### src/rtl/seg7_bcd_scan_driver_pkg.sv
// Shared definitions for the BCD seven-segment scan driver.
// Contains active-low segment patterns {g,f,e,d,c,b,a}, the converter state
// encoding, and helpers for sizing the BCD accumulator and decoding digits.
package seg7_pkg;

  localparam logic [6:0] SEG_0   = 7'h40;
  localparam logic [6:0] SEG_1   = 7'h79;
  localparam logic [6:0] SEG_2   = 7'h24;
  localparam logic [6:0] SEG_3   = 7'h30;
  localparam logic [6:0] SEG_4   = 7'h19;
  localparam logic [6:0] SEG_5   = 7'h12;
  localparam logic [6:0] SEG_6   = 7'h02;
  localparam logic [6:0] SEG_7   = 7'h78;
  localparam logic [6:0] SEG_8   = 7'h00;
  localparam logic [6:0] SEG_9   = 7'h10;
  localparam logic [6:0] SEG_OFF = 7'h7F;

  typedef enum logic [1:0] {
    IDLE  = 2'd0,
    SHIFT = 2'd1,
    LATCH = 2'd2
  } conv_state_t;

  // Decimal digits needed to show the largest unsigned value of 'width' bits.
  function automatic int bcd_digits(input int width);
    longint unsigned max_v;
    int n;
    max_v = (64'd1 << width) - 64'd1;
    n = 1;
    while (max_v >= 64'd10) begin
      max_v = max_v / 64'd10;
      n++;
    end
    return n;
  endfunction

  // Active-low pattern for one BCD nibble; codes above 9 cannot occur and go blank.
  function automatic logic [6:0] seg7_decode(input logic [3:0] nib);
    case (nib)
      4'd0:    return SEG_0;
      4'd1:    return SEG_1;
      4'd2:    return SEG_2;
      4'd3:    return SEG_3;
      4'd4:    return SEG_4;
      4'd5:    return SEG_5;
      4'd6:    return SEG_6;
      4'd7:    return SEG_7;
      4'd8:    return SEG_8;
      4'd9:    return SEG_9;
      default: return SEG_OFF;
    endcase
  endfunction

endpackage

### src/rtl/seg7_bcd_scan_driver_if.sv
// Load/display bundle between the game controller (master) and the
// seven-segment scan driver (slave).
interface seg7_bcd_scan_driver_if #(
  parameter int VALUE_WIDTH = 8,
  parameter int NUM_DIGITS  = 4
);
  logic [VALUE_WIDTH-1:0] value_in;
  logic                   value_valid;
  logic                   busy;
  logic [6:0]             seg;
  logic [NUM_DIGITS-1:0]  digit_select;

  modport master (
    output value_in, value_valid,
    input  busy, seg, digit_select
  );

  modport slave (
    input  value_in, value_valid,
    output busy, seg, digit_select
  );
endinterface

### src/rtl/seg7_bcd_scan_driver_bin2bcd_seq.sv
// Sequential double-dabble binary-to-BCD converter, one shift per clock.
// A strobe arriving while a conversion runs is parked in a one-deep pending
// slot (last strobe wins) and starts straight out of LATCH.
module bin2bcd_seq
  import seg7_pkg::*;
#(
  parameter int VALUE_WIDTH = 8,
  parameter int BCD_DIGITS  = 3
) (
  input  logic                    clk,
  input  logic                    reset,
  input  logic [VALUE_WIDTH-1:0]  value_in,
  input  logic                    value_valid,
  output logic                    busy,
  output logic [4*BCD_DIGITS-1:0] bcd_out
);

  localparam int BCD_W = 4 * BCD_DIGITS;
  localparam int CNT_W = $clog2(VALUE_WIDTH + 1);

  conv_state_t            state;
  logic [VALUE_WIDTH-1:0] sr;
  logic [BCD_W-1:0]       acc;
  logic [BCD_W-1:0]       adj;
  logic [CNT_W-1:0]       cnt;
  logic                   pend_vld;
  logic [VALUE_WIDTH-1:0] pend_val;

  // Add-3 correction on every nibble that would overflow past 9 when doubled.
  always_comb begin
    adj = acc;
    for (int i = 0; i < BCD_DIGITS; i++) begin
      if (acc[4*i +: 4] >= 4'd5) adj[4*i +: 4] = acc[4*i +: 4] + 4'd3;
    end
  end

  // Conversion FSM with pending slot; display copy only happens in LATCH.
  always_ff @(posedge clk) begin
    if (reset) begin
      state    <= IDLE;
      busy     <= 1'b0;
      sr       <= '0;
      acc      <= '0;
      cnt      <= '0;
      bcd_out  <= '0;
      pend_vld <= 1'b0;
      pend_val <= '0;
    end else begin
      case (state)
        IDLE: begin
          if (value_valid) begin
            sr    <= value_in;
            acc   <= '0;
            cnt   <= '0;
            busy  <= 1'b1;
            state <= SHIFT;
          end
        end
        SHIFT: begin
          acc <= {adj[BCD_W-2:0], sr[VALUE_WIDTH-1]};
          sr  <= sr << 1;
          cnt <= cnt + 1'b1;
          if (cnt == CNT_W'(VALUE_WIDTH - 1)) state <= LATCH;
          if (value_valid) begin
            pend_vld <= 1'b1;
            pend_val <= value_in;
          end
        end
        LATCH: begin
          bcd_out  <= acc;
          pend_vld <= 1'b0;
          if (value_valid || pend_vld) begin
            sr    <= value_valid ? value_in : pend_val;
            acc   <= '0;
            cnt   <= '0;
            state <= SHIFT;
          end else begin
            busy  <= 1'b0;
            state <= IDLE;
          end
        end
        default: begin
          busy  <= 1'b0;
          state <= IDLE;
        end
      endcase
    end
  end

endmodule

### src/rtl/seg7_bcd_scan_driver.sv
// Seven-segment BCD scan driver: converts a binary value to BCD and
// time-multiplexes NUM_DIGITS common-anode digits from the system clock,
// each digit enabled for SCAN_TICKS cycles.
// Build option: define SEG7_LZ_BLANK_EN to blank leading zeros (value 0
// still shows a single "0" in digit 0).
module seg7_bcd_scan_driver
  import seg7_pkg::*;
#(
  parameter int VALUE_WIDTH = 8,
  parameter int NUM_DIGITS  = 4,
  parameter int SCAN_TICKS  = 100_000
) (
  input  logic                    clk,
  input  logic                    reset,
  seg7_bcd_scan_driver_if.slave   bus
);

  localparam int BCD_DIGITS = bcd_digits(VALUE_WIDTH);
  localparam int BCD_W      = 4 * BCD_DIGITS;
  localparam int CNT_W      = (SCAN_TICKS > 1) ? $clog2(SCAN_TICKS) : 1;
  localparam int IDX_W      = (NUM_DIGITS > 1) ? $clog2(NUM_DIGITS) : 1;

  logic [BCD_W-1:0] bcd;
  logic [CNT_W-1:0] scan_cnt;
  logic [IDX_W-1:0] digit_idx;
  logic [3:0]       cur_nib;
  logic             cur_blank;

  bin2bcd_seq #(
    .VALUE_WIDTH (VALUE_WIDTH),
    .BCD_DIGITS  (BCD_DIGITS)
  ) u_conv (
    .clk         (clk),
    .reset       (reset),
    .value_in    (bus.value_in),
    .value_valid (bus.value_valid),
    .busy        (bus.busy),
    .bcd_out     (bcd)
  );

  // Select the nibble for the scanned digit; digits above the BCD width read 0.
  always_comb begin
    cur_nib = 4'd0;
    for (int i = 0; i < BCD_DIGITS; i++) begin
      if (digit_idx == IDX_W'(i)) cur_nib = bcd[4*i +: 4];
    end
  end

`ifdef SEG7_LZ_BLANK_EN
  int msd;
  // Blank every digit above the most significant nonzero one (digit 0 never blanks).
  always_comb begin
    msd = 0;
    for (int i = 0; i < BCD_DIGITS; i++) begin
      if (bcd[4*i +: 4] != 4'd0) msd = i;
    end
    cur_blank = (int'(digit_idx) > msd);
  end
`else
  assign cur_blank = 1'b0;
`endif

  // Scan timing plus registered segment/digit outputs for the current index.
  always_ff @(posedge clk) begin
    if (reset) begin
      scan_cnt         <= '0;
      digit_idx        <= '0;
      bus.seg          <= SEG_OFF;
      bus.digit_select <= '1;
    end else begin
      bus.seg          <= cur_blank ? SEG_OFF : seg7_decode(cur_nib);
      bus.digit_select <= ~(NUM_DIGITS'(1) << digit_idx);
      if (scan_cnt == CNT_W'(SCAN_TICKS - 1)) begin
        scan_cnt  <= '0;
        digit_idx <= (digit_idx == IDX_W'(NUM_DIGITS - 1)) ? '0 : digit_idx + 1'b1;
      end else begin
        scan_cnt <= scan_cnt + 1'b1;
      end
    end
  end

endmodule

### src/flat_wrapper.sv
// flat-port wrapper written by rule: the top's interface ports become plain ports
module seg7_bcd_scan_driver_flat import seg7_pkg::*;
#(
  parameter int VALUE_WIDTH = 8,
  parameter int NUM_DIGITS  = 4,
  parameter int SCAN_TICKS  = 100_000
)
  (clk, reset, bus_value_in, bus_value_valid, bus_busy, bus_seg, bus_digit_select);
  seg7_bcd_scan_driver_if #(.VALUE_WIDTH(VALUE_WIDTH), .NUM_DIGITS(NUM_DIGITS)) bus_i ();
  input  logic clk;
  input  logic reset;
  input wire logic [$bits(bus_i.value_in)-1:0] bus_value_in;
  input wire logic [$bits(bus_i.value_valid)-1:0] bus_value_valid;
  output wire logic [$bits(bus_i.busy)-1:0] bus_busy;
  output wire logic [$bits(bus_i.seg)-1:0] bus_seg;
  output wire logic [$bits(bus_i.digit_select)-1:0] bus_digit_select;
  assign bus_i.value_in = bus_value_in;
  assign bus_i.value_valid = bus_value_valid;
  assign bus_busy = bus_i.busy;
  assign bus_seg = bus_i.seg;
  assign bus_digit_select = bus_i.digit_select;
  seg7_bcd_scan_driver #(.VALUE_WIDTH(VALUE_WIDTH), .NUM_DIGITS(NUM_DIGITS), .SCAN_TICKS(SCAN_TICKS)) u_core (.clk(clk), .reset(reset), .bus(bus_i));
endmodule
### config.mk
export PLATFORM = asap7
export DESIGN_NAME = seg7_bcd_scan_driver_flat
export DESIGN_NICKNAME = d
export VERILOG_FILES = /design/src/rtl/seg7_bcd_scan_driver_pkg.sv /design/src/rtl/seg7_bcd_scan_driver_if.sv /design/src/rtl/seg7_bcd_scan_driver_bin2bcd_seq.sv /design/src/rtl/seg7_bcd_scan_driver.sv /design/src/flat_wrapper.sv
export SDC_FILE = /design/constraint.sdc
export NUM_CORES = 1
export LEC_CHECK = 0
export BUFFER_PORTS_ARGS = -buffer_cell BUFx4_ASAP7_75t_R
export CAP_MARGIN = 20
export CORE_MARGIN = 2.5
export CORE_UTILIZATION = 30
export CORNER = BC
export CTS_CLUSTER_SIZE = 30
export DETAILED_ROUTE_END_ITERATION = 16
export GPL_ROUTABILITY_DRIVEN = 0
export GPL_TIMING_DRIVEN = 1
export PLACE_DENSITY_LB_ADDON = 0.12
export SLEW_MARGIN = 20
export SYNTH_ARGS = -nofsm -noshare
export SYNTH_HDL_FRONTEND = slang
export SYNTH_SLANG_ARGS = --single-unit
### constraint.sdc
# times in ps, capacitances in fF
create_clock -name clk -period 675 [get_ports clk]
set_input_delay 135 -clock clk [delete_from_list [all_inputs] [get_ports clk]]
set_output_delay 135 -clock clk [all_outputs]
set_load 5 [all_outputs]
---- Yosys cells after proc, flatten, opt, wreduce, memory -nomap -nowiden ----
Memories as Yosys holds them, arrays and structs flattened. A register that Yosys moved wholly into a read port is not among the register bits.
Cells that the tools add are included.
storage, ports and cells
  flip-flop bits (word level) ............. 71
  output and inout bits ................... 12
  ROM bits ................................ 112
  memories kept ........................... 1
  logic and storage cells ................. 71
cells by class
  multiplexer cells ....................... 25
  add/subtract/negate cells ............... 6
  order comparisons ....................... 3
  reduce and logical (&&, ||, !) cells .... 10
  equal/unequal tests ..................... 12
  shifts and indexed selects .............. 1
  bitwise operators ....................... 2
memories
  memory           words  width  rd ports  clocked after Yosys merged registers in  write ports  line                            RTL
  (no name shown)  16     7      1         1                                        0            seg7_bcd_scan_driver_pkg.sv:39  case (nib)
operators by type and width
  operator                 number
  $pmux W12 S3             1
  $mux W4                  7
  $mux W12                 2
  $mux W8                  3
  $pmux W8 S3              1
  $add A17 B1 Y17 const B  1
  $eq A17 B17 Y1 const B   1
  $ge A4 B3 Y1 const B     3
  $pmux W4 S3              1
  $ne A2 B2 Y1 const B     5
  $add A4 B2 Y4 const B    2
  $eq A2 B2 Y1 const B     3
  $mux W2                  3
  $pmux W2 S3              1
  $reduce_and A3 Y1        2
  $add A4 B1 Y4 const B    1
  $eq A2 B1 Y1 const B     2
  $eq A4 B3 Y1 const B     1
  $logic_not A2 Y1         2
  $not A4 Y4               1
  $reduce_and A2 Y1        2
  $shl A1 B2 Y4 const A    1
  $add A3 B2 Y3 const B    1
  $mux W1                  3
  other kinds (9)          9

---- Longest topological paths before layout ----
Gate-level depths: netlist (run 1).
  depth after elaboration ................. 4
  gate-level depth with buffers ........... 7
  mapped depth without buffers ............ 5

---- By module ----
From an unflattened synthesis (run 1), not the netlist that was laid out.
unflattened totals
  cell total of the unflattened synthesis .. 438
  area, all modules ....................... 55.739 um2
by module, submodules not included
  module                area each (um2)  sequential area each (um2)  cells each  times used
  bin2bcd_seq           35.823           13.997                      285         1
  seg7_bcd_scan_driver  19.916           8.748                       153         1

---- Least setup slack after synthesis (run 1) ----
OpenSTA, ideal clock, no wires.
  path type ............................... input to register
  start ................................... input bus_value_valid
  end ..................................... register u_core.u_conv.pend_val[7]
  stages .................................. 6
  data arrival time ....................... 252.6 ps
  path slack .............................. 407.2 ps
  cells stage by stage .................... INVx1 OR3x1 BUFx2 BUFx2 NAND2x1 OA211x2
between the ends
  cells in the longest elaborated chain, start to end .. 1
RTL lines
  element               line                                    RTL
  start, declared       flat_wrapper.sv:13                      input wire logic [$bits(bus_i.value_valid)-1:0] bus_value_valid;
  $mux W8               --
  end signal, assigned  seg7_bcd_scan_driver_bin2bcd_seq.sv:66  pend_val <= value_in;
  end, declared         seg7_bcd_scan_driver_bin2bcd_seq.sv:27  logic [VALUE_WIDTH-1:0] pend_val;
No other way between the ends.
A chain may end at the register's enable or synchronous reset.

---- Worst setup path in the final report (run 1) ----
  start ................................... input reset
  end ..................................... register u_core.u_conv.pend_val[5]
RTL lines
  element          line                RTL
  start, declared  flat_wrapper.sv:11  input logic reset;
No word-level cell between the ends.

==> results of run 1 <==
-- state kept, by name, indices dropped and copies added, names as in the netlist --
register / cells
u_core.u_conv.state: 2
u_core.u_conv.pend_val: 8
u_core.bus.digit_select: 4
u_core.u_conv.busy: 1
u_core.u_conv.pend_vld: 1
u_core.u_conv.sr: 8
u_core.scan_cnt: 17
u_core.bus.seg: 7
u_core.u_conv.bcd_out: 12
u_core.u_conv.acc: 12
u_core.digit_idx: 2
u_core.u_conv.cnt: 4
-- worst reg2reg max path: stages (launching register included) --
cell,delay [ps]
DFFHQNx1,61
INVx1,29
AND2x2,47
NOR2x1,52
AO221x1,37
OA211x2,23
-- power groups by stage --
stage	Combinational, mW	Clock [mW]	Sequential, mW
3_3_place_gp	0.0361	0	0.191
5_1_grt	0.0378	0.148	0.184
6_report	0.0358	0.140	0.184
2_1_floorplan	0.0306	0	0.190
3_5_place_dp	0.0361	0	0.191
4_1_cts	0.0362	0.143	0.184
-- routing by layer --
layer | GRT usage | part of all wire | up-vias
M7 | 0 | 0 | -
M6 | 0 | 0 | 0
M1 | - | - | 1470
M2 | 0.08433 | 0.46 | 1882
M3 | 0.06494 | 0.45 | 103
M4 | 0.01322 | 0.049 | 28
M5 | 0.01393 | 0.033 | 0
-- path summary, 6_finish.rpt --
check | start | to | slack, ps | cells after the start
hold reg to reg | u_core.u_conv.sr[7] | u_core.u_conv.acc[0] | 38 | 1
setup reg to reg | u_core.u_conv.state[0] | u_core.u_conv.sr[7] | 426 | 5
hold / removal | u_core.u_conv.sr[7] | u_core.u_conv.acc[0] | 38 | 1
setup / recovery | reset | u_core.u_conv.pend_val[5] | 405 | 3
-- kinds of logic (layout without fill, tap and decap cells) --
kind of cell | after synthesis | in the layout | synth area share
AO/OA/AOI/OAI | 110 | 110 | 0.2332
XOR/XNOR | 6 | 6 | 0.01769
buffers and inverters | 78 | 86 | 0.07853
flip-flops | 78 | 78 | 0.4181
AND/OR/NAND/NOR | 151 | 151 | 0.2525
-- area by class of cell --
type                       instances  area, µm²  area share
multi-input combinational        267      27.38      0.4605
sequential                        78      22.74      0.3825
tap                               98      2.858     0.04806
inverter                          49      2.143     0.03605
timing repair buffer              22      2.245     0.03776
clock inverter                     1    0.07290    0.001226
clock buffer                      14      2.012     0.03384
-- cell usage in the layout, fill, tap and decap left out, types with 4 or more instances in the layout --
master	count
DFFHQNx1	78
NAND2x1	55
INVx1	49
OA211x2	42
BUFx4	31
OR3x1	22
AND3x1	21
AO21x1	20
AND2x2	14
NOR2x1	10
AO221x1	10
OA21x2	10
AOI21x1	10
OR2x2	9
OAI21x1	6
OR5x1	5
OAI22x1	5
OR4x1	4
==> flow_metrics.py, run 1 <==
metrics = {
    "timing": {
        "setup-violations-final": 0,
        "finalWorstSetupSlack_ps": 404.6,
        "finalHoldViolCount": 0,
        "min_period_ps": 270.4,
        "maxSlewHeadroom": 0.4487,
        "finalSetupTns_ps": 0,
        "tightest_slew_ps": 176.4,
        "holdWs_ps": 38.34,
        "fin_worst_skew_ps": 3.506,
        "drv_slew": 0,
        "fin_crit_sh": 0.4005,
        "clock.fmax_mhz": 3699,
        "rsz0062_at_grt": "no",
    },
    "logic_synthesis": {
        "syn_area_um2": 54.40,
        "synth_top_cell_by_area": "DFFHQNx1",
        "yosysMostFrequentCell": "DFFHQNx1",
        "syn-num-nets": 434,
        "ys.flop_type": "DFFHQNx1",
        "synth_top_area_share": 0.4181,
        "synth_commonest_cells": "DFFHQNx1, NAND2x1, INVx1, OA211x2, BUFx2",
        "yosysUniqueCellTypes": 31,
        "yosysSeqAreaShare": 0.4181,
        "ys_warn_count": 1,
        "ys_ff_latch": 78,
        "syn_inst": 423,
        "ys_async_sr_fraction": 0,
        "syn_area_per_cell_um2": 0.1286,
        "synth_area_leaders": "DFFHQNx1, OA211x2, NAND2x1",
    },
    "critical_path": {
        "slowest_stage": "INVx1",
        "max_stage_delay_ps": 73,
        "end_kind": "register",
        "cp_data_arrival_time_ps": 316,
        "path_class": "in -> reg",
        "crit_chain": "BUFx4 > INVx1 > OA211x2",
        "path_buf_inv": 2,
        "critPathRequiredTime_ps": 721,
        "path_max_fanout": 38,
        "crit_family": "buffers and inverters",
        "cp-start-kind": "primary input",
    },
    "power_and_ir_drop": {
        "power_switching_mw": 0.08587,
        "combPwrFrac": 0.099,
        "switching_share": 0.2385,
        "p_leak_nw": 38.43,
        "pwr-share-clk": 0.389,
        "power.internal_mw": 0.2741,
        "power.density_mw_per_mm2": 6055,
        "pwr-share-seq": 0.511,
        "peakVddDrop_uv": 1342,
        "finalPower_mw": 0.3600,
    },
    "detailed_routing": {
        "m2Wirelength_um": 465,
        "ant_nets": 0,
        "drc": 0,
        "drt_wl_total_um": 1006,
        "drt-initial-drc-count": 122,
        "via_per_inst": 6.584,
        "wl_m4_um": 49,
        "num_vias": 3483,
        "drtPass1Iterations": 4,
        "dr_wl_m3_um": 457,
        "wl_per_cell_um": 1.902,
    },
    "placed_design": {
        "port_buffers": 22,
        "placed_cells": 514,
        "dp_hpwl_um": 674.2,
        "placed_cell_area_um2": 57.37,
        "place_worst_setup_slack_ps": 347.3,
    },
    "cells_and_area": {
        "final_cell_area_um2": 59.46,
        "diodes": 0,
        "area_growth_pct": 9.300,
        "n_fill_cell": 849,
        "post-route-util": 0.3356,
        "nNetsFinal": 438,
        "stdcell_count": 529,
        "drive_above_1_share": 0.2993,
    },
    "floorplan": {
        "die_w_um": 18.47,
        "core_um2": 177.2,
        "dieHeight_um": 18.47,
        "die_area_um2": 341.0,
        "placementRows": 49,
        "ios": 23,
        "initial_utilization": 0.3070,
    },
    "outcome": {
        "outcome": "finished, final reports clean",
    },
    "clock_network": {
        "clk_latency_ps": 48,
        "cts_hold_buf": 0,
        "cts_root_buf": "BUFx4",
        "cts_buffer_depth": 2,
        "cts_tree": "done",
        "clock-sinks": 78,
        "cts_resized": 0,
        "clock_tree.htree_level_count": 3,
        "cts-buffers-inserted": 9,
        "post-cts-setup-buffers": 0,
        "clk_pin_slew_ps": 18,
    },
    "global_route": {
        "grt_pass1_vias": 3192,
        "grt_max_degree": 39,
        "grtUsageTotal": 0.03605,
        "grt-ovfl-total": 0,
        "grt_pass1_wl_um": 1597,
    },
    "flow_run": {
        "cap_viol_max_count": 0,
    },
    "min_path": {
        "hp-class": "reg -> reg",
    },
}
No activity file was read; power rests on OpenSTA's default activity.
==> run 2, diff against run 1 <==
- clock period: 675 -> 255 ps (I/O delays scaled with it)
==> run 2 against run 1 <==
Clock power grew to 2.6 times the previous value. Register-to-register slack worse by 380 ps. Via count is 3.3% higher. Clock skew hardly changed. Cell area is 1.0% higher. Non-clock buffer count is 7 higher. Critical endpoint is now u_core.scan_cnt[11]. Utilization is 0.35 points higher. First-iteration DRC count is 33% lower. Global-route usage hardly changed. Flip-flop and latch count stayed put. Sequential share of layout area is 0.39 points lower. Worst setup slack worse by 360 ps.
==> flow_metrics.py, run 2 (synthesis results as in run 1) <==
metrics = {
    "placed_design": {
        "dp_hpwl_um": 686.2,
        "place_worst_setup_slack_ps": 41.55,
        "port_buffers": 22,
    },
    "clock_network": {
        "clk_latency_ps": 48,
        "clk_pin_slew_ps": 19,
        "post-cts-setup-buffers": 0,
        "cts_hold_buf": 0,
        "cts_tree": "done",
        "cts-buffers-inserted": 9,
        "cts_root_buf": "BUFx4",
        "clock-sinks": 78,
        "clock_tree.htree_level_count": 3,
        "cts_buffer_depth": 2,
        "cts_resized": 0,
    },
    "power_and_ir_drop": {
        "power.density_mw_per_mm2": 15870,
        "p_leak_nw": 39.01,
        "peakVddDrop_uv": 3795,
        "finalPower_mw": 0.9531,
    },
    "timing": {
        "drv_slew": 0,
        "fin_worst_skew_ps": 3.477,
        "finalWorstSetupSlack_ps": 44.48,
        "clock.fmax_mhz": 4750,
        "tightest_slew_ps": 104.5,
        "maxSlewHeadroom": 0.6734,
        "finalHoldViolCount": 0,
        "finalSetupTns_ps": 0,
        "setup-violations-final": 0,
        "min_period_ps": 210.5,
        "rsz0062_at_grt": "no",
        "fin_crit_sh": 0.8256,
    },
    "global_route": {
        "grt_pass1_wl_um": 1601,
        "grt-ovfl-total": 0,
        "grtUsageTotal": 0.03578,
        "grt_max_degree": 24,
        "grt_pass1_vias": 3300,
    },
    "cells_and_area": {
        "diodes": 0,
        "regMostFlops": "u_core.scan_cnt",
        "largest_reg_flops": 17,
        "area_growth_pct": 10.43,
        "reg_top3": "u_core.scan_cnt x17, u_core.u_conv.acc x12, u_core.u_conv.bcd_out x12",
        "seqCellArea_um2": 22.74,
        "multi_input_area_um2": 27.38,
        "n_fill_cell": 844,
        "nNetsFinal": 445,
        "drive_above_1_share": 0.3105,
        "final_cell_mix": "DFFHQNx1, NAND2x1, INVx1",
        "mostFrequentLayoutCell": "DFFHQNx1",
    },
    "detailed_routing": {
        "drtPass1Iterations": 4,
        "wl_m4_um": 44,
        "drt-initial-drc-count": 82,
        "drt_wl_total_um": 986,
        "ant_nets": 0,
        "dr_wl_m3_um": 464,
        "m2Wirelength_um": 451,
        "wl_per_cell_um": 1.840,
        "highest_layer": "M5",
        "num_vias": 3598,
        "via_per_inst": 6.713,
        "drc": 0,
    },
    "floorplan": {
        "initial_utilization": 0.3070,
        "die_area_um2": 341.0,
        "ios": 23,
        "die_w_um": 18.47,
        "core_um2": 177.2,
        "placementRows": 49,
        "dieHeight_um": 18.47,
    },
    "outcome": {
        "outcome": "finished, final reports clean",
    },
    "critical_path": {
        "cp_common_cell": "OR5x1",
        "critPathRequiredTime_ps": 295,
        "path_max_fanout": 6,
        "cp_data_arrival_time_ps": 250,
        "end_kind": "register",
        "slowest_stage": "DFFHQNx1",
        "cp-start-kind": "register",
        "path_buf_inv": 1,
        "crit_chain": "OR5x1 > BUFx3 > OR3x2 > OR5x1 > NAND2x1 > AND3x1",
        "path_class": "reg -> reg",
        "crit_family": "simple AND/OR/NAND/NOR gates",
        "max_stage_delay_ps": 50,
    },
    "min_path": {
        "hp-class": "in -> reg",
    },
    "flow_run": {
        "cap_viol_max_count": 0,
    },
}
-- run 2: cell types whose count changed in the layout (fill, tap and decap cells not counted) --
cell | before | now
BUFx3 | 0 | 7
-- run 2: through the flow --
step                      std cells  utilization  hold slack (ps)  instance area, µm²
after global routing            536       0.3390            23.68               60.07
after floorplan                 423            -            35.95               54.40
after global placement          521       0.3273            40.47               57.98
after CTS                       536       0.3390            25.64               60.07
final                           536       0.3390            27.74               60.07
after detailed placement        521       0.3273            39.54               57.98
-- run 2: area by class of cell --
cell class	count	share of cell area
clock inverters	1	0.001214
clock buffers	14	0.03350
flip-flops and latches	78	0.3786
well taps	98	0.04757
inverters	49	0.03568
multi-input cells	267	0.4558
repair buffers	29	0.04757
-- run 2: layer usage --
metal / up-vias / track usage
M7: - / 0
M6: 0 / 0
M5: 0 / 0.01171
M4: 28 / 0.01140
M3: 120 / 0.06694
M2: 1966 / 0.08413
M1: 1484 / -
-- run 2: final timing paths --
kind | from | end | slack (ps) | cells past startpoint
worst max-delay path | u_core.scan_cnt[0] | u_core.scan_cnt[11] | 44 | 6
worst min-delay path | bus_value_in[2] | u_core.u_conv.pend_val[2] | 28 | 2
worst max register to register | u_core.scan_cnt[0] | u_core.scan_cnt[11] | 44 | 6
worst min register to register | u_core.u_conv.sr[7] | u_core.u_conv.acc[0] | 41 | 1
-- run 2: worst register-to-register path, delay by kind of cell (launching register included) --
kind	cells	stage delay, ps
buf+inv	1	19
simple gates	5	134
flops	1	50
-- run 2: power breakdown --
part           leakage (nW)  internal, mW  total [mW]  switching, mW
sequential             12.5         0.476       0.486         0.0101
clock                  1.78         0.205       0.369          0.164
combinational          24.7        0.0464      0.0983         0.0519
